### src/rtl/line_fetch_pkg.sv
// Shared definitions for the cache line fetch engine.
//   - fetch command encodings carried on fetch_cmd
//   - line_fetch_state_t: 4-bit state encoding of the fetch engine
//   - SRAM read priority codes driven on mem_rpri
//   - cmd_is_wb(): decodes fetch_cmd; unknown encodings fall back to a plain fetch
package line_fetch_pkg;

  localparam logic [1:0] FETCH_LINE    = 2'b01;
  localparam logic [1:0] FETCH_WB_LINE = 2'b10;

  localparam logic [1:0] MEM_RPRI_NONE  = 2'b00;
  localparam logic [1:0] MEM_RPRI_FETCH = 2'b01;

  typedef enum logic [3:0] {
    StIdle   = 4'd0,
    StWbCmd  = 4'd1,
    StWbData = 4'd2,
    StWbResp = 4'd3,
    StRdCmd  = 4'd4,
    StRdData = 4'd5,
    StDone   = 4'd6
  } line_fetch_state_t;

  function automatic logic cmd_is_wb(input logic [1:0] cmd);
    case (cmd)
      FETCH_WB_LINE: return 1'b1;
      FETCH_LINE:    return 1'b0;
      default:       return 1'b0;
    endcase
  endfunction

endpackage

### src/rtl/wb_skid_buf.sv
// Two-entry valid/ready FIFO buffering SRAM read data on its way to the bus
// write channel during victim writeback.
// Ports:
//   clk, rst_n            clock, asynchronous active-low reset
//   in_valid/in_ready     push side (SRAM read data)
//   in_data               push data
//   out_valid/out_ready   pop side (bus write data)
//   out_data              head entry
//   count                 current occupancy, 0..2
// Push and pop in the same cycle leave the occupancy unchanged.
module wb_skid_buf
  import line_fetch_pkg::*;
#(
  parameter int unsigned data_width = 32
) (
  input  logic                  clk,
  input  logic                  rst_n,
  input  logic                  in_valid,
  output logic                  in_ready,
  input  logic [data_width-1:0] in_data,
  output logic                  out_valid,
  input  logic                  out_ready,
  output logic [data_width-1:0] out_data,
  output logic [1:0]            count
);

  logic [data_width-1:0] slot_q [2];
  logic                  wr_ptr_q;
  logic                  rd_ptr_q;
  logic [1:0]            count_q;
  logic                  push;
  logic                  pop;

  assign in_ready  = (count_q != 2'd2);
  assign out_valid = (count_q != 2'd0);
  assign out_data  = slot_q[rd_ptr_q];
  assign count     = count_q;
  assign push      = in_valid && in_ready;
  assign pop       = out_valid && out_ready;

  always_ff @(posedge clk or negedge rst_n) begin
    if (!rst_n) begin
      slot_q[0] <= '0;
      slot_q[1] <= '0;
      wr_ptr_q  <= 1'b0;
      rd_ptr_q  <= 1'b0;
      count_q   <= 2'd0;
    end else begin
      if (push) begin
        slot_q[wr_ptr_q] <= in_data;
        wr_ptr_q         <= ~wr_ptr_q;
      end
      if (pop) begin
        rd_ptr_q <= ~rd_ptr_q;
      end
      case ({push, pop})
        2'b10:   count_q <= count_q + 2'd1;
        2'b01:   count_q <= count_q - 2'd1;
        default: count_q <= count_q;
      endcase
    end
  end

endmodule

### src/rtl/line_fetch.sv
// Line-fill and victim-writeback engine. Accepts one fetch command per line
// miss, optionally streams the dirty victim line from the cache SRAM to the
// bus, then reads the new line from the bus into the SRAM slot named by tag
// and pulses fetch_done.
// Configuration macro: LINE_FETCH_WRITEBACK_EN enables the writeback path
// (WB states and skid buffer). Without it, every command is a plain fetch and
// the SRAM read / bus write outputs are tied to zero.
// Ports:
//   clk, rst_n                               clock, asynchronous active-low reset
//   fetch_req/fetch_gnt                      command handshake from the controller
//   fetch_cmd, fetch_tag                     command and SRAM line slot
//   fetch_addr, fetch_addr_pre               new line / victim line bus addresses
//   fetch_done                               one-cycle completion pulse
//   mem_raddr/mem_ren/mem_rpri/mem_rready    SRAM read request
//   mem_rdata/mem_rdata_valid                SRAM read data (1 cycle after accept)
//   mem_waddr/mem_wen/mem_wdata/mem_wready   SRAM write request
//   bus_cmd_*                                bus line command
//   bus_w*                                   bus write data channel
//   bus_bvalid                               bus write response
//   bus_r*                                   bus read data channel
module line_fetch
  import line_fetch_pkg::*;
#(
  parameter int unsigned addr_width = 32,
  parameter int unsigned list_depth = 4,
  parameter int unsigned data_width = 32,
  parameter int unsigned list_width = 32
) (
  input  logic                                             clk,
  input  logic                                             rst_n,
  input  logic                                             fetch_req,
  output logic                                             fetch_gnt,
  input  logic [1:0]                                       fetch_cmd,
  input  logic [$clog2(list_depth)-1:0]                    fetch_tag,
  input  logic [addr_width-1:0]                            fetch_addr,
  input  logic [addr_width-1:0]                            fetch_addr_pre,
  output logic                                             fetch_done,
  output logic [$clog2(list_depth)+$clog2(list_width)-1:0] mem_raddr,
  output logic                                             mem_ren,
  output logic [1:0]                                       mem_rpri,
  input  logic                                             mem_rready,
  input  logic [data_width-1:0]                            mem_rdata,
  input  logic                                             mem_rdata_valid,
  output logic [$clog2(list_depth)+$clog2(list_width)-1:0] mem_waddr,
  output logic                                             mem_wen,
  output logic [data_width-1:0]                            mem_wdata,
  input  logic                                             mem_wready,
  output logic                                             bus_cmd_valid,
  input  logic                                             bus_cmd_ready,
  output logic                                             bus_cmd_we,
  output logic [addr_width-1:0]                            bus_cmd_addr,
  output logic                                             bus_wvalid,
  input  logic                                             bus_wready,
  output logic [data_width-1:0]                            bus_wdata,
  output logic                                             bus_wlast,
  input  logic                                             bus_bvalid,
  input  logic                                             bus_rvalid,
  output logic                                             bus_rready,
  input  logic [data_width-1:0]                            bus_rdata
);

  localparam int unsigned tag_w = $clog2(list_depth);
  localparam int unsigned off_w = $clog2(list_width);
  localparam logic [off_w-1:0] last_off = off_w'(list_width - 1);
  localparam logic [off_w-1:0] one_off  = off_w'(1);

  line_fetch_state_t  state_q;
  logic [tag_w-1:0]   tag_q;
  logic [off_w-1:0]   wr_cnt_q;
  logic               wr_beat;

  assign fetch_gnt = fetch_req && (state_q == StIdle);

  // Fill path: the bus read channel is throttled directly by SRAM write ready.
  assign bus_rready = (state_q == StRdData) && mem_wready;
  assign mem_wen    = (state_q == StRdData) && bus_rvalid;
  assign mem_waddr  = mem_wen ? {tag_q, wr_cnt_q} : '0;
  assign mem_wdata  = mem_wen ? bus_rdata : '0;
  assign wr_beat    = mem_wen && mem_wready;

`ifdef LINE_FETCH_WRITEBACK_EN
  logic [addr_width-1:0] addr_q;
  logic [off_w-1:0]      rd_cnt_q;
  logic [off_w-1:0]      beat_cnt_q;
  logic                  rd_all_q;
  logic                  inflight_q;
  logic [1:0]            skid_count;
  logic                  skid_out_valid;
  logic                  skid_out_ready;
  logic                  skid_in_ready_unused;
  logic [data_width-1:0] skid_out_data;
  logic                  skid_push;
  logic                  skid_pop;
  logic                  rd_accept;
  logic [2:0]            occ_after;

  assign skid_push      = (state_q == StWbData) && mem_rdata_valid;
  assign skid_out_ready = (state_q == StWbData) && bus_wready;
  assign bus_wvalid     = (state_q == StWbData) && skid_out_valid;
  assign skid_pop       = bus_wvalid && bus_wready;
  assign bus_wdata      = bus_wvalid ? skid_out_data : '0;
  assign bus_wlast      = bus_wvalid && (beat_cnt_q == last_off);

  // Buffered plus in-flight words, crediting a pop happening this cycle so
  // that a full-rate stream keeps one read issued per cycle without ever
  // holding more than two words.
  assign occ_after = {1'b0, skid_count} + {2'b00, inflight_q} - {2'b00, skid_pop};
  assign mem_ren   = (state_q == StWbData) && !rd_all_q && (occ_after < 3'd2);
  assign mem_raddr = mem_ren ? {tag_q, rd_cnt_q} : '0;
  assign mem_rpri  = mem_ren ? MEM_RPRI_FETCH : MEM_RPRI_NONE;
  assign rd_accept = mem_ren && mem_rready;

  wb_skid_buf #(
    .data_width(data_width)
  ) u_skid (
    .clk      (clk),
    .rst_n    (rst_n),
    .in_valid (skid_push),
    .in_ready (skid_in_ready_unused),
    .in_data  (mem_rdata),
    .out_valid(skid_out_valid),
    .out_ready(skid_out_ready),
    .out_data (skid_out_data),
    .count    (skid_count)
  );
`else
  logic unused_inputs;
  assign unused_inputs = ^{fetch_cmd, fetch_addr_pre, mem_rready, mem_rdata, mem_rdata_valid,
                           bus_wready, bus_bvalid};

  assign mem_ren    = 1'b0;
  assign mem_raddr  = '0;
  assign mem_rpri   = MEM_RPRI_NONE;
  assign bus_wvalid = 1'b0;
  assign bus_wdata  = '0;
  assign bus_wlast  = 1'b0;
  assign bus_cmd_we = 1'b0;
`endif

  always_ff @(posedge clk or negedge rst_n) begin
    if (!rst_n) begin
      state_q       <= StIdle;
      tag_q         <= '0;
      wr_cnt_q      <= '0;
      fetch_done    <= 1'b0;
      bus_cmd_valid <= 1'b0;
      bus_cmd_addr  <= '0;
`ifdef LINE_FETCH_WRITEBACK_EN
      bus_cmd_we    <= 1'b0;
      addr_q        <= '0;
      rd_cnt_q      <= '0;
      beat_cnt_q    <= '0;
      rd_all_q      <= 1'b0;
      inflight_q    <= 1'b0;
`endif
    end else begin
      fetch_done <= 1'b0;
`ifdef LINE_FETCH_WRITEBACK_EN
      // SRAM returns data exactly one cycle after an accepted read.
      inflight_q <= rd_accept;
`endif
      unique case (state_q)
        StIdle: begin
          wr_cnt_q <= '0;
`ifdef LINE_FETCH_WRITEBACK_EN
          rd_cnt_q   <= '0;
          beat_cnt_q <= '0;
          rd_all_q   <= 1'b0;
`endif
          if (fetch_gnt) begin
            tag_q         <= fetch_tag;
            bus_cmd_valid <= 1'b1;
`ifdef LINE_FETCH_WRITEBACK_EN
            addr_q <= fetch_addr;
            if (cmd_is_wb(fetch_cmd)) begin
              state_q      <= StWbCmd;
              bus_cmd_we   <= 1'b1;
              bus_cmd_addr <= fetch_addr_pre;
            end else begin
              state_q      <= StRdCmd;
              bus_cmd_we   <= 1'b0;
              bus_cmd_addr <= fetch_addr;
            end
`else
            state_q      <= StRdCmd;
            bus_cmd_addr <= fetch_addr;
`endif
          end
        end
`ifdef LINE_FETCH_WRITEBACK_EN
        StWbCmd: begin
          if (bus_cmd_ready) begin
            bus_cmd_valid <= 1'b0;
            bus_cmd_we    <= 1'b0;
            bus_cmd_addr  <= '0;
            state_q       <= StWbData;
          end
        end
        StWbData: begin
          if (rd_accept) begin
            rd_cnt_q <= rd_cnt_q + one_off;
            if (rd_cnt_q == last_off) begin
              rd_all_q <= 1'b1;
            end
          end
          if (skid_pop) begin
            beat_cnt_q <= beat_cnt_q + one_off;
            if (beat_cnt_q == last_off) begin
              state_q <= StWbResp;
            end
          end
        end
        StWbResp: begin
          if (bus_bvalid) begin
            bus_cmd_valid <= 1'b1;
            bus_cmd_we    <= 1'b0;
            bus_cmd_addr  <= addr_q;
            state_q       <= StRdCmd;
          end
        end
`endif
        StRdCmd: begin
          if (bus_cmd_ready) begin
            bus_cmd_valid <= 1'b0;
            bus_cmd_addr  <= '0;
            state_q       <= StRdData;
          end
        end
        StRdData: begin
          if (wr_beat) begin
            wr_cnt_q <= wr_cnt_q + one_off;
            if (wr_cnt_q == last_off) begin
              fetch_done <= 1'b1;
              state_q    <= StDone;
            end
          end
        end
        StDone: begin
          state_q <= StIdle;
        end
        default: begin
          state_q <= StIdle;
        end
      endcase
    end
  end

endmodule

### config.mk
export PLATFORM = asap7
export DESIGN_NAME = line_fetch
export DESIGN_NICKNAME = d
export VERILOG_FILES = /design/src/rtl/line_fetch_pkg.sv /design/src/rtl/wb_skid_buf.sv /design/src/rtl/line_fetch.sv
export SDC_FILE = /design/constraint.sdc
export NUM_CORES = 1
export LEC_CHECK = 0
export BUFFER_PORTS_ARGS = -buffer_cell BUFx2_ASAP7_75t_R
export CAP_MARGIN = 5
export CORE_AREA = 1 1 13.2 13.4
export CORNER = TC
export CTS_BUF_LIST = BUFx2_ASAP7_75t_R
export DETAILED_ROUTE_END_ITERATION = 10
export DIE_AREA = 0 0 14.2 14.4
export GPL_ROUTABILITY_DRIVEN = 0
export SYNTH_ARGS = -nofsm -noshare
export SYNTH_HDL_FRONTEND = slang
export SYNTH_SLANG_ARGS = --single-unit
### constraint.sdc
# times in ps, capacitances in fF
create_clock -name clk -period 560 [get_ports clk]
set_input_delay 112 -clock clk [delete_from_list [all_inputs] [get_ports clk]]
set_output_delay 112 -clock clk [all_outputs]
set_load 5 [all_outputs]
# == Yosys cells after proc, flatten, opt, wreduce, memory -nomap -nowiden ==
# Index checks and enable logic that the tools add are counted.
# classes
add_sub_neg,1
mul,0
div,0
magnitude_cmp,0
eq_ne,7
n_shift,0
muxes,18
bitwise_logic,0
n_reduce_logical,11
# ops
cell,count
$mux 32,3
$pmux 32 s2,1
$mux 4,4
$pmux 4 s3,1
$pmux 5 s2,1
$eq 4x3->1 const B,2
$mux 7,1
$ne 2x2->1 const B,3
$add 5x1->5 const B,1
$eq 5x5->1 const B,1
$mux 1,5
$mux 5,1
$logic_and 1x1->1,4
$logic_not 4->1,1
$reduce_and 2->1,2
$reduce_and 4->1,1
$reduce_bool 2->1,2
$reduce_and 3->1,1
$ne 2x1->1 const B,1
$pmux 1 s2,1
# totals
reg_bits,45
latchBits,0
ram_bits,0
romBits,0
input_bits,142
output_inout_bits,121
word_cells,43
memories,0

# == Longest topological paths before layout ==
# Gate-level depths: netlist (run 1).
# depth
ltp_word,5
depth_mapped,5
depth_no_buf,4

# == Worst setup path after synthesis (run 1) ==
# OpenSTA, ideal clock, no wires.
# synth_path
path_kind,reg-to-output
start,register state_q[0]
end,output mem_wdata[10]
arrival_ps,224.9
t_required_ps,448.0
setup_slack_ps,223.1
path_stages_with_launch,6
n_path_buf,2
path_cell_list,DFFASRHQNx1 -> INVx3 -> AND3x1 -> BUFx3 -> BUFx2 -> AND3x1
# synth_between
elab_chain_cells,3
# synth_lines
item,line,source
start: declaration,line_fetch.sv:67,line_fetch_state_t state_q;
start signal: assignment,line_fetch.sv:142,state_q <= StIdle;
start signal: assignment,line_fetch.sv:185,state_q <= StRdCmd;
start signal: assignment,line_fetch.sv:226,state_q <= StRdData;
$eq 4x3->1,line_fetch.sv:76,assign mem_wen = (state_q == StRdData) && bus_rvalid;
$logic_and 1x1->1,line_fetch.sv:76,
$mux 32,line_fetch.sv:78,assign mem_wdata = mem_wen ? bus_rdata : '0;
end: declaration,line_fetch.sv:46,"output logic [data_width-1:0] mem_wdata,"
# No other way between the ends.

# == Final worst setup path (run 1) ==
# layout_path
start,register state_q[2]
end,output mem_waddr[2]
# layout_between
elab_chain_cells,3
# layout_lines
item,line,source
$eq 4x3->1,line_fetch.sv:76,
$logic_and 1x1->1,line_fetch.sv:76,
$mux 7,line_fetch.sv:77,"assign mem_waddr = mem_wen ? {tag_q, wr_cnt_q} : '0;"
end: declaration,line_fetch.sv:44,"output logic [$clog2(list_depth)+$clog2(list_width)-1:0] mem_waddr,"
# No other way between the ends.

==> metrics.md, run 1 <==
| Metric | Value |
|---|---|
| Antenna cells | 0 |
| Die area | just over 200 µm² |
| Total Routed Length | approximately 950 µm |
| CP Launch Type | register |
| Post-Syn Instances | about 270 |
| First-pass GRT wire length | about 1.5 mm |
| DIE WIDTH | 14.2 µm |
| CTS root buf | BUFx2 |
| Post-DP Area | approximately 49 µm² |
| I/O pin cnt | between 200 and 300 |
| Switching share of power | between 40% and 50% |
| Skew-Pair Late Insertion Delay | approximately 55 ps |
| Reg power frac | between 30% and 40% |
| Post-route cell area | 49.5 µm² |
| I/O Buffers | approximately 150 |
| Dpl ws | about 130 ps |
| Clock network fraction of design power | between 10% and 20% |
| Combinational Power Share | 52.9% |
| Detailed placer's ending HPWL | 730 µm |
| Post-Syn Area | between 30 and 40 µm² |
| Vias | about 3k |
| Peak Freq | between 2000 and 2500 MHz |
| Post-route ant nets | 0 |
| Count of final hold-check violations | 0 |
| CTS tree | built |
| Leak pwr | approximately 34 nW |
| Layout net count | between 500 and 600 |
| Synth area leaders | DFFASRHQNx1 (46%), AO22x2 (12%), BUFx2 (11%) |
| # DRC | 0 |
| Starting density of the core | between 20% and 30% |
| Crit Path Class | reg2out |
| Reg clk slew, reported paths | around 43 ps |
| Slew of the pin with the lowest slew margin | 229 ps |
| Wire per inst | 1.75 µm |
| Critical Path End Type | primary output |
| Largest net degree at the start of global routing | 45 |
| Yosys top cell by area | DFFASRHQNx1 |
| Vias per cell | between 5 and 6 |
| Worst Path Required | 448 ps |
| Switching pwr | between 0.1 and 0.15 mW |
| Status | completed |
| Crit path DAT | 385 ps |
| Final Slew Violations | 0 |
| Die height | 14.4 µm |
| RSZ-0062 raised after global routing | false |
| Hold/Removal Path Class | reg2reg |
| Core footprint | around 150 µm² |
| Register bit total from synthesis | 44 |
| CTS max path bufs | 2 |
| Area delta synth->final | 35.3% |
| Mean Syn Cell Area | about 0.14 µm² |
| Maximum capacitance violations | 0 |
| Yosys top cell area share | 45.6% |
| TNS Setup | 0 ps |
| Cell row count | 45 |
| Most instantiated cells after synthesis | BUFx2 (53), DFFASRHQNx1 (44), INVx1 (41) |
| Fraction of layout cells with a size suffix above 1 | 43.7% |
| Peak VDD IR | a little under 1000 µV |
| Netlist cell types | 29 |
| First-pass DRT Iterations | 2 |
| Gates resized, CTS repair | 0 |
| Initial DRC Count | 85 |
| Syn. warnings | 1 |
| Clk_skew | between 5 and 6 ps |
| CTS Hold Bufs | 0 |
| CTS buffer count | 5 |
| Setup-failing EPs final | 0 |
| P_int | between 0.15 and 0.2 mW |
| Synth Flop Type | DFFASRHQNx1 |
| Gr usage total | between 5 and 6% |
| Sink Count | 44 |
| Setup Buffers After CTS | 0 |
| Final WS setup | approximately 63 ps |
| Post-synthesis sequential area ratio | a little under half |
| Htree depth | 2 |
| Power density cells | about 6000 nW/µm² |
| Most common cell in the netlist | BUFx2 |
| Final period util | between 80% and 90% |
| Slew headroom | 28.4% |
| Vias in the first global route | 2915 |
| Critical path fanouts, max | 37 |
| Grt total ovfl | 0 |
| Asr flop ratio synth | 100% |
| Min Tclk post-route | around 500 ps |
-- area by class of cell --
type                    instances  area (µm²)
flip-flops and latches         44        16.7
clock inverters                 3       0.190
tie cells                      89        3.89
fillers                       702        98.1
multi-input cells             119        13.0
well taps                      90        2.62
inverters                      42        1.87
clock buffers                   5       0.365
repair buffers                149        10.9
-- cells by family after synthesis --
| logic type | after synthesis | share of synthesized area (%) |
|---|---|---|
| other cells | 2 | 0.239 |
| buf+inv | 106 | 18.6 |
| simple gates | 70 | 17.6 |
| flops | 44 | 45.6 |
| compound gates | 49 | 17.9 |
-- per-stage QoR --
stage	cells	hold WS, ps	total power, mW	util [%]
finish	541	61.5	0.299	33.6
global route	541	62.0	0.313	33.6
CTS	541	61.8	0.302	33.6
detailed placement	533	64.3	0.261	33.2
global placement	533	63.2	0.260	33.2
floorplan	358	59.8	0.229	-
-- cells in the final DEF, fill, tap and decap left out, drive strengths merged, types with 3 or more instances in the layout --
master	netlist	routed
AO21	6	6
OR4	3	3
AND3	41	41
NAND2	3	3
TIEHI	1	44
BUF	64	154
AO22	34	34
NOR2	9	9
INV	42	45
TIELO	1	45
OR3	4	4
DFFASRHQN	44	44
AND2	4	4
-- layer usage --
layer	wire (µm)	track usage, %	vias up
M1	-	-	1126
M3	380	9.49	265
M2	337	11.2	1610
M4	179	4.91	72
M6	0	0	0
M5	48	1.84	0
M7	0	0	-
-- final timing paths --
check,startpoint,cells past startpoint,to,slack [ps]
setup / recovery,state_q[2]$_DFFE_PN0P_,6,mem_waddr[2],63
hold / removal,wr_cnt_q[4]$_DFFE_PN0P_,1,wr_cnt_q[4]$_DFFE_PN0P_,61
setup reg to reg,state_q[2]$_DFFE_PN0P_,4,bus_cmd_addr[22]$_DFFE_PN0P_,222
hold reg to reg,wr_cnt_q[4]$_DFFE_PN0P_,1,wr_cnt_q[4]$_DFFE_PN0P_,61
max in group asynchronous,rst_n,1,tag_q[1]$_DFFE_PN0P_,430
min in group asynchronous,rst_n,1,bus_cmd_addr[4]$_DFFE_PN0P_,88
-- worst max-delay path, stage by stage (launching register included) --
cell and delay [ps]:
DFFASRHQNx1 80, INVx1 55, AND3x1 39, BUFx3 47, NAND2x1 47, NOR2x1 19, BUFx2 31
-- power by group through the flow --
stage	combinational (mW)	sequential, mW	clock (mW)
final	0.158	0.0995	0.0415
after global routing	0.166	0.101	0.0461
after CTS	0.159	0.0996	0.0435
after detailed placement	0.159	0.102	0
after global placement	0.158	0.102	0
after floorplan	0.133	0.0961	0
-- state kept, by name, summed over array words and instances (netlist names) --
name and count:
wr_cnt_q 5, bus_cmd_valid 1, bus_cmd_addr 32, state_q 3, tag_q 2, fetch_done 1
No activity file was read; power rests on OpenSTA's default activity.
==> run 2, diff against run 1 <==
Clock period 560 ps to 430 ps, I/O delays scaled along.
==> run 2 against run 1 <==
  * Via count down 1.7%
  * Clock power rose by 31%
  * Global-route usage about the same
  * Cell count is 0.55% higher
  * Flip-flop and latch count is the same
  * First-iteration DRC count down 35%
  * Wire length shrank 0.85%
  * Die area is the same
  * Power is 31% higher
  * Largest cell class unchanged
==> metrics.md, run 2 (synthesis gave the netlist of run 1 again) <==
| Metric | Value |
|---|---|
| Antenna cells | 0 (unchanged) |
| Setup Buffers After CTS | 0 (unchanged) |
| # DRC | 0 (unchanged) |
| Initial DRC Count | 55 (-35%) |
| Worst r2r src | state_q[0]$_DFFE_PN0P_ |
| TNS Setup | 0 ps (unchanged) |
| DIE WIDTH | 14.2 µm (unchanged) |
| Hold/Removal Path Class | in2reg |
| Final Slew Violations | 0 (unchanged) |
| Most common cell after layout, fill and taps aside | BUFx2 |
| Slew of the pin with the lowest slew margin | 194 ps (-35.0 ps) |
| Crit Path Class | reg2out |
| Sink Count | 44 (unchanged) |
| Clk_skew | 5.80 ps (-0.150 ps) |
| Vias per cell | 5.56 (-2.2%) |
| Final period util | between 90% and 100% |
| Crit path DAT | 329 ps (-56 ps) |
| I/O pin cnt | 263 (unchanged) |
| Gates resized, CTS repair | 0 (unchanged) |
| Reg clk slew, reported paths | 40 ps (-3 ps) |
| Core footprint | 148 µm² (unchanged) |
| Area of the multi-input gates | 13.0 µm² (unchanged) |
| Die height | 14.4 µm (unchanged) |
| Grt total ovfl | 0 (unchanged) |
| Max FFs per register | 32 (unchanged) |
| First-pass DRT Iterations | 4 (+2) |
| I/O Buffers | 147 (unchanged) |
| First-pass GRT wire length | 1.44 mm (-0.76%) |
| CTS Hold Bufs | 0 (unchanged) |
| Critical path fanouts, max | 36 (-2.7%) |
| CP Launch Type | register |
| Status | completed |
| Power density cells | 7860 nW/µm² (+30%) |
| CTS root buf | BUFx2 |
| Die area | 204 µm² (unchanged) |
| Skew-Pair Late Insertion Delay | 56 ps (about the same) |
| Total Routed Length | 938 µm (-0.85%) |
| RSZ-0062 raised after global routing | false |
| Wire per inst | 1.72 µm (-1.4%) |
| Biggest regs | bus_cmd_addr (32), wr_cnt_q (5), state_q (3) |
| Vias in the first global route | 2961 (+1.6%) |
| Largest net degree at the start of global routing | 45 (unchanged) |
| Worst Path Required | 344 ps (-104 ps) |
| Starting density of the core | 24.8% (unchanged) |
| Fraction of layout cells with a size suffix above 1 | 44.1% (+0.37 points) |
| Worst R2R Path Depth | 5 (+1) |
| Area delta synth->final | 36.1% |
| Count of final hold-check violations | 0 (unchanged) |
| Cell row count | 45 (unchanged) |
| Reg2Reg Setup Slack | 149 ps (-73 ps) |
| Hold Path Depth | 2 (+1) |
| FILL cells | 725 (+3.3%) |
| Storage element area | 16.7 µm² (unchanged) |
| Htree depth | 2 (unchanged) |
| Maximum capacitance violations | 0 (unchanged) |
| Gr usage total | 5.49% (-0.010 points) |
| Peak VDD IR | 1640 µV (+65%) |
| Setup-failing EPs final | 0 (unchanged) |
| Hold endpoint | bus_cmd_addr[19]$_DFFE_PN0P_ |
| Fin util | 33.7% (+0.19 points) |
| Post-route ant nets | 0 (unchanged) |
| Detailed placer's ending HPWL | 739 µm (+1.2%) |
| Critical Path End Type | primary output |
| Vias | 3022 (-1.7%) |
| Commonest non-fill, non-tap cells in the layout | BUFx2 (153), TIELOx1 (45), DFFASRHQNx1 (44), TIEHIx1 (44), INVx1 (41) |
| Layout net count | 595 (+0.51%) |
| CTS buffer count | 5 (unchanged) |
| Peak Freq | roughly 2400 MHz |
| Hold path start | fetch_addr[19] |
| CTS tree | built |
| R2R Path End | state_q[1]$_DFFE_PN0P_ |
| CTS max path bufs | 2 (unchanged) |
| Slew headroom | 39.3% (+11 points) |
| Min Tclk post-route | 415 ps |
| Biggest register | bus_cmd_addr |
| Leak pwr | 34.6 nW (+1.5%) |
-- run 2: cell count changes in the layout (fill, tap and decap cells not counted), sizes merged --
cell  change
BUF       +4
INV       -1
-- run 2: power breakdown --
part	switching (mW)	internal (mW)	total (mW)	leakage [nW]
registers	0.0185	0.111	0.130	6.81
clock network	0.0386	0.0157	0.0543	0.537
logic	0.131	0.0764	0.207	27.3
total	0.188	0.203	0.391	34.6
-- run 2: worst max path at each step --
stage	startpoint	to	slack (ps)	cells past startpoint
6_report	state_q[0]$_DFFE_PN0P_	mem_waddr[4]	15	5
5_1_grt	state_q[0]$_DFFE_PN0P_	mem_waddr[4]	0.1	5
4_1_cts	state_q[0]$_DFFE_PN0P_	mem_wdata[0]	15	5
3_5_place_dp	state_q[0]$_DFFE_PN0P_	mem_wdata[0]	87	5
3_3_place_gp	state_q[0]$_DFFE_PN0P_	mem_waddr[4]	88	5
2_1_floorplan	state_q[0]$_DFFE_PN0P_	mem_wdata[10]	119	5
-- run 2: critical path: stages, from the launching register on --
cell,delay [ps]
DFFASRHQNx1,89
INVx3,26
AND3x1,35
BUFx3,49
AND3x4,38
BUFx2,28
-- run 2: final cells by class --
cell class,instances,share of cell area [%]
tap,90,5.27
tie,89,7.82
clock inverter,2,0.263
sequential,44,33.5
inverter,42,3.75
multi-input combinational,119,26.1
timing repair buffer,152,22.4
clock buffer,6,0.878
-- run 2: through the flow --
stage	power [mW]	setup WS, ps	std cells	area, µm²	hold WS [ps]
5_1_grt	0.409	0.147	544	49.8	36.5
4_1_cts	0.395	15.3	544	49.8	39.7
3_5_place_dp	0.340	87.3	536	49.2	63.8
2_1_floorplan	0.299	119	358	40.4	59.8
6_report	0.391	14.9	544	49.8	43.2
3_3_place_gp	0.339	88.1	536	49.2	63.9
-- run 2: routing by layer --
metal / track usage, % / wire, µm / vias up
M1: - / - / 1132
M2: 11.4 / 345 / 1553
M3: 9.39 / 373 / 266
M4: 4.59 / 169 / 71
M5: 2.06 / 50 / 0
M6: 0 / 0 / 0
M7: 0 / 0 / -
==> run 3, diff against run 2 <==
Settings changed: BUFFER_PORTS_ARGS -buffer_cell BUFx2_ASAP7_75t_R to default, DONT_BUFFER_PORTS from default to 1.
==> run 3 against run 2 <==
  * Critical path depth down 1
  * Worst setup slack better by 13 ps
  * Cell count down 26%
  * Sequential share of layout area up 8.6 points
  * Register-to-register slack got worse by 7 ps
  * Global-route usage shrank 0.58 points
  * Worst hold slack worse by 24 ps
  * Sequential power is essentially flat
  * Power fell by 9.8%
  * Clock skew hardly changed
==> metrics.md, run 3 (synthesis gave the netlist of run 1 again) <==
| Metric | Value |
|---|---|
| Reg2Reg Setup Slack | 142 ps (-7 ps) |
| Min Tclk post-route | 402 ps (-13.0 ps) |
| Htree depth | 2 (unchanged) |
| Biggest regs | bus_cmd_addr (32), wr_cnt_q (5), state_q (3) |
| Gates resized, CTS repair | 0 (unchanged) |
| R2R Path End | fetch_done$_DFF_PN0_ |
| Total Routed Length | 871 µm (-7.1%) |
| Hold path start | mem_wready |
| Grt total ovfl | 0 (unchanged) |
| Post-route ant nets | 0 (unchanged) |
| Biggest register | bus_cmd_addr |
| Hold endpoint | state_q[1]$_DFFE_PN0P_ |
| Skew-Pair Late Insertion Delay | 55 ps (about the same) |
| P_int | 0.175 mW (-14%) |
| Critical path fanouts, max | 36 (unchanged) |
| Power density cells | 8910 nW/µm² (+13%) |
| Setup-failing EPs final | 0 (unchanged) |
| Worst r2r src | state_q[0]$_DFFE_PN0P_ |
| Max FFs per register | 32 (unchanged) |
| Peak Freq | 2490 MHz (+3.2%) |
| Die area | 204 µm² (unchanged) |
| # DRC | 0 (unchanged) |
| I/O Buffers | 0 (-100%) |
| Sink Count | 44 (unchanged) |
| Reg power frac | 36.9% (+3.8 points) |
| Crit path DAT | 316 ps (-13 ps) |
| Maximum capacitance violations | 0 (unchanged) |
| Worst Path Required | 344 ps (about the same) |
| Largest net degree at the start of global routing | 45 (unchanged) |
| CTS tree | built |
| Setup Buffers After CTS | 0 (unchanged) |
| Critical Path End Type | primary output |
| Vias in the first global route | 2426 (-18%) |
| Wire per inst | 2.16 µm (+25%) |
| Cell row count | 45 (unchanged) |
| Layout net count | 454 (-24%) |
| Post-DP Area | 39.0 µm² (-21%) |
| M3 Routed Length | 358 µm (-4.0%) |
| Final period util | 93.5% (-3.0 points) |
| Initial DRC Count | 53 (-3.6%) |
| Peak VDD IR | 1260 µV (-23%) |
| Crit Path Class | reg2out |
| Antenna cells | 0 (unchanged) |
| CTS buffer count | 5 (unchanged) |
| Area delta synth->final | 8.21% |
| Starting density of the core | 24.8% (unchanged) |
| Post-route cell area | 39.6 µm² (-20%) |
| Detailed placer's ending HPWL | 669 µm (-9.4%) |
| Status | completed |
| Hold/Removal Path Class | in2reg |
| Switching pwr | 0.177 mW (-5.6%) |
| Slew of the pin with the lowest slew margin | 199 ps (+5.24 ps) |
| Routed wl M4 | 175 µm (+3.6%) |
| CTS max path bufs | 2 (unchanged) |
| Combinational Power Share | 47.6% (-5.4 points) |
| CTS root buf | BUFx2 |
| Reg clk slew, reported paths | 41 ps (about the same) |
| Clock network fraction of design power | 15.6% (+1.7 points) |
| First-pass GRT wire length | 1.27 mm (-12%) |
| DIE WIDTH | 14.2 µm (unchanged) |
| TNS Setup | 0 ps (unchanged) |
| Die height | 14.4 µm (unchanged) |
| Switching share of power | 50.3% (+2.3 points) |
| CP Launch Type | register |
| Worst R2R Path Depth | 5 (unchanged) |
| Gr usage total | 4.92% (-0.58 points) |
| RSZ-0062 raised after global routing | false |
| Hold Path Depth | 1 (-1) |
| First-pass DRT Iterations | 3 (-1) |
| Fraction of layout cells with a size suffix above 1 | 18.8% (-25 points) |
| Slew headroom | 37.7% (-1.6 points) |
| FILL cells | 656 (-9.5%) |
| Clk_skew | 5.83 ps (+0.0298 ps) |
| Commonest non-fill, non-tap cells in the layout | TIELOx1 (45), DFFASRHQNx1 (44), TIEHIx1 (44), INVx1 (41), AND3x1 (39) |
| M2 Wirelength | 285 µm (-17%) |
| Vias | 2494 (-17%) |
| Count of final hold-check violations | 0 (unchanged) |
| Most common cell after layout, fill and taps aside | TIELOx1 |
| Core footprint | 148 µm² (unchanged) |
| Vias per cell | 6.19 (+11%) |
| Final Slew Violations | 0 (unchanged) |
| I/O pin cnt | 263 (unchanged) |
| Leak pwr | 23.1 nW (-33%) |
## run 3: cell count changes in the layout (fill, tap and decap cells not counted)
cell / delta
BUFx3: +5
BUFx2: -146
## run 3: how the worst max path moves through the flow
stage | cells after the start | to | from
5_1_grt | 4 | mem_wdata[13] | state_q[0]$_DFFE_PN0P_
6_report | 4 | mem_wdata[23] | state_q[0]$_DFFE_PN0P_
3_5_place_dp | 4 | mem_wdata[13] | state_q[0]$_DFFE_PN0P_
3_3_place_gp | 4 | mem_wdata[0] | state_q[0]$_DFFE_PN0P_
2_1_floorplan | 5 | mem_wdata[10] | state_q[0]$_DFFE_PN0P_
4_1_cts | 4 | mem_wdata[13] | state_q[0]$_DFFE_PN0P_
## run 3: layout make-up
| cell class | instances | area (µm²) | area share [%] |
|---|---|---|---|
| clock buffers | 6 | 0.437 | 1.10 |
| clock inverters | 2 | 0.131 | 0.331 |
| inverters | 42 | 1.87 | 4.71 |
| multi-input cells | 119 | 13.0 | 32.9 |
| flip-flops and latches | 44 | 16.7 | 42.1 |
| well taps | 90 | 2.62 | 6.63 |
| tie cells | 89 | 3.89 | 9.83 |
| repair buffers | 11 | 0.948 | 2.39 |
## run 3: worst max-delay path, stage by stage, from the launching register on
cell	delay, ps
DFFASRHQNx1	89
INVx3	27
AND3x1	35
BUFx3	50
AND3x1	54
## run 3: power by group through the flow
stage	clock (mW)	combinational (mW)	sequential, mW
finish	0.0549	0.168	0.130
global route	0.0618	0.175	0.131
CTS	0.0579	0.168	0.130
detailed placement	0	0.165	0.134
global placement	0	0.164	0.133
floorplan	0	0.174	0.125
## run 3: per-stage QoR
stage	hold WS, ps	util (%)	std cells	setup slack [ps]	power [mW]
floorplan	59.8	-	358	119	0.299
CTS	15.4	26.8	403	25.7	0.356
finish	19.5	26.8	403	27.9	0.353
global placement	63.9	26.4	394	101	0.297
global route	10.9	26.8	403	12.0	0.368
detailed placement	64.5	26.4	394	98.6	0.299
## run 3: per-layer routing
layer / track usage, % / part of all wire (%) / up-vias
M7: 0 / 0 / -
M6: 0 / 0 / 0
M5: 1.76 / 5.9 / 0
M4: 4.37 / 20 / 71
M3: 8.91 / 41 / 266
M2: 9.38 / 33 / 1307
M1: - / - / 850
## run 3: timing repair
action                                  4_1_cts  5_1_grt
endpoints found under the hold margin        44        0
endpoints found under the setup margin        0        0
hold buffers                                  1        0
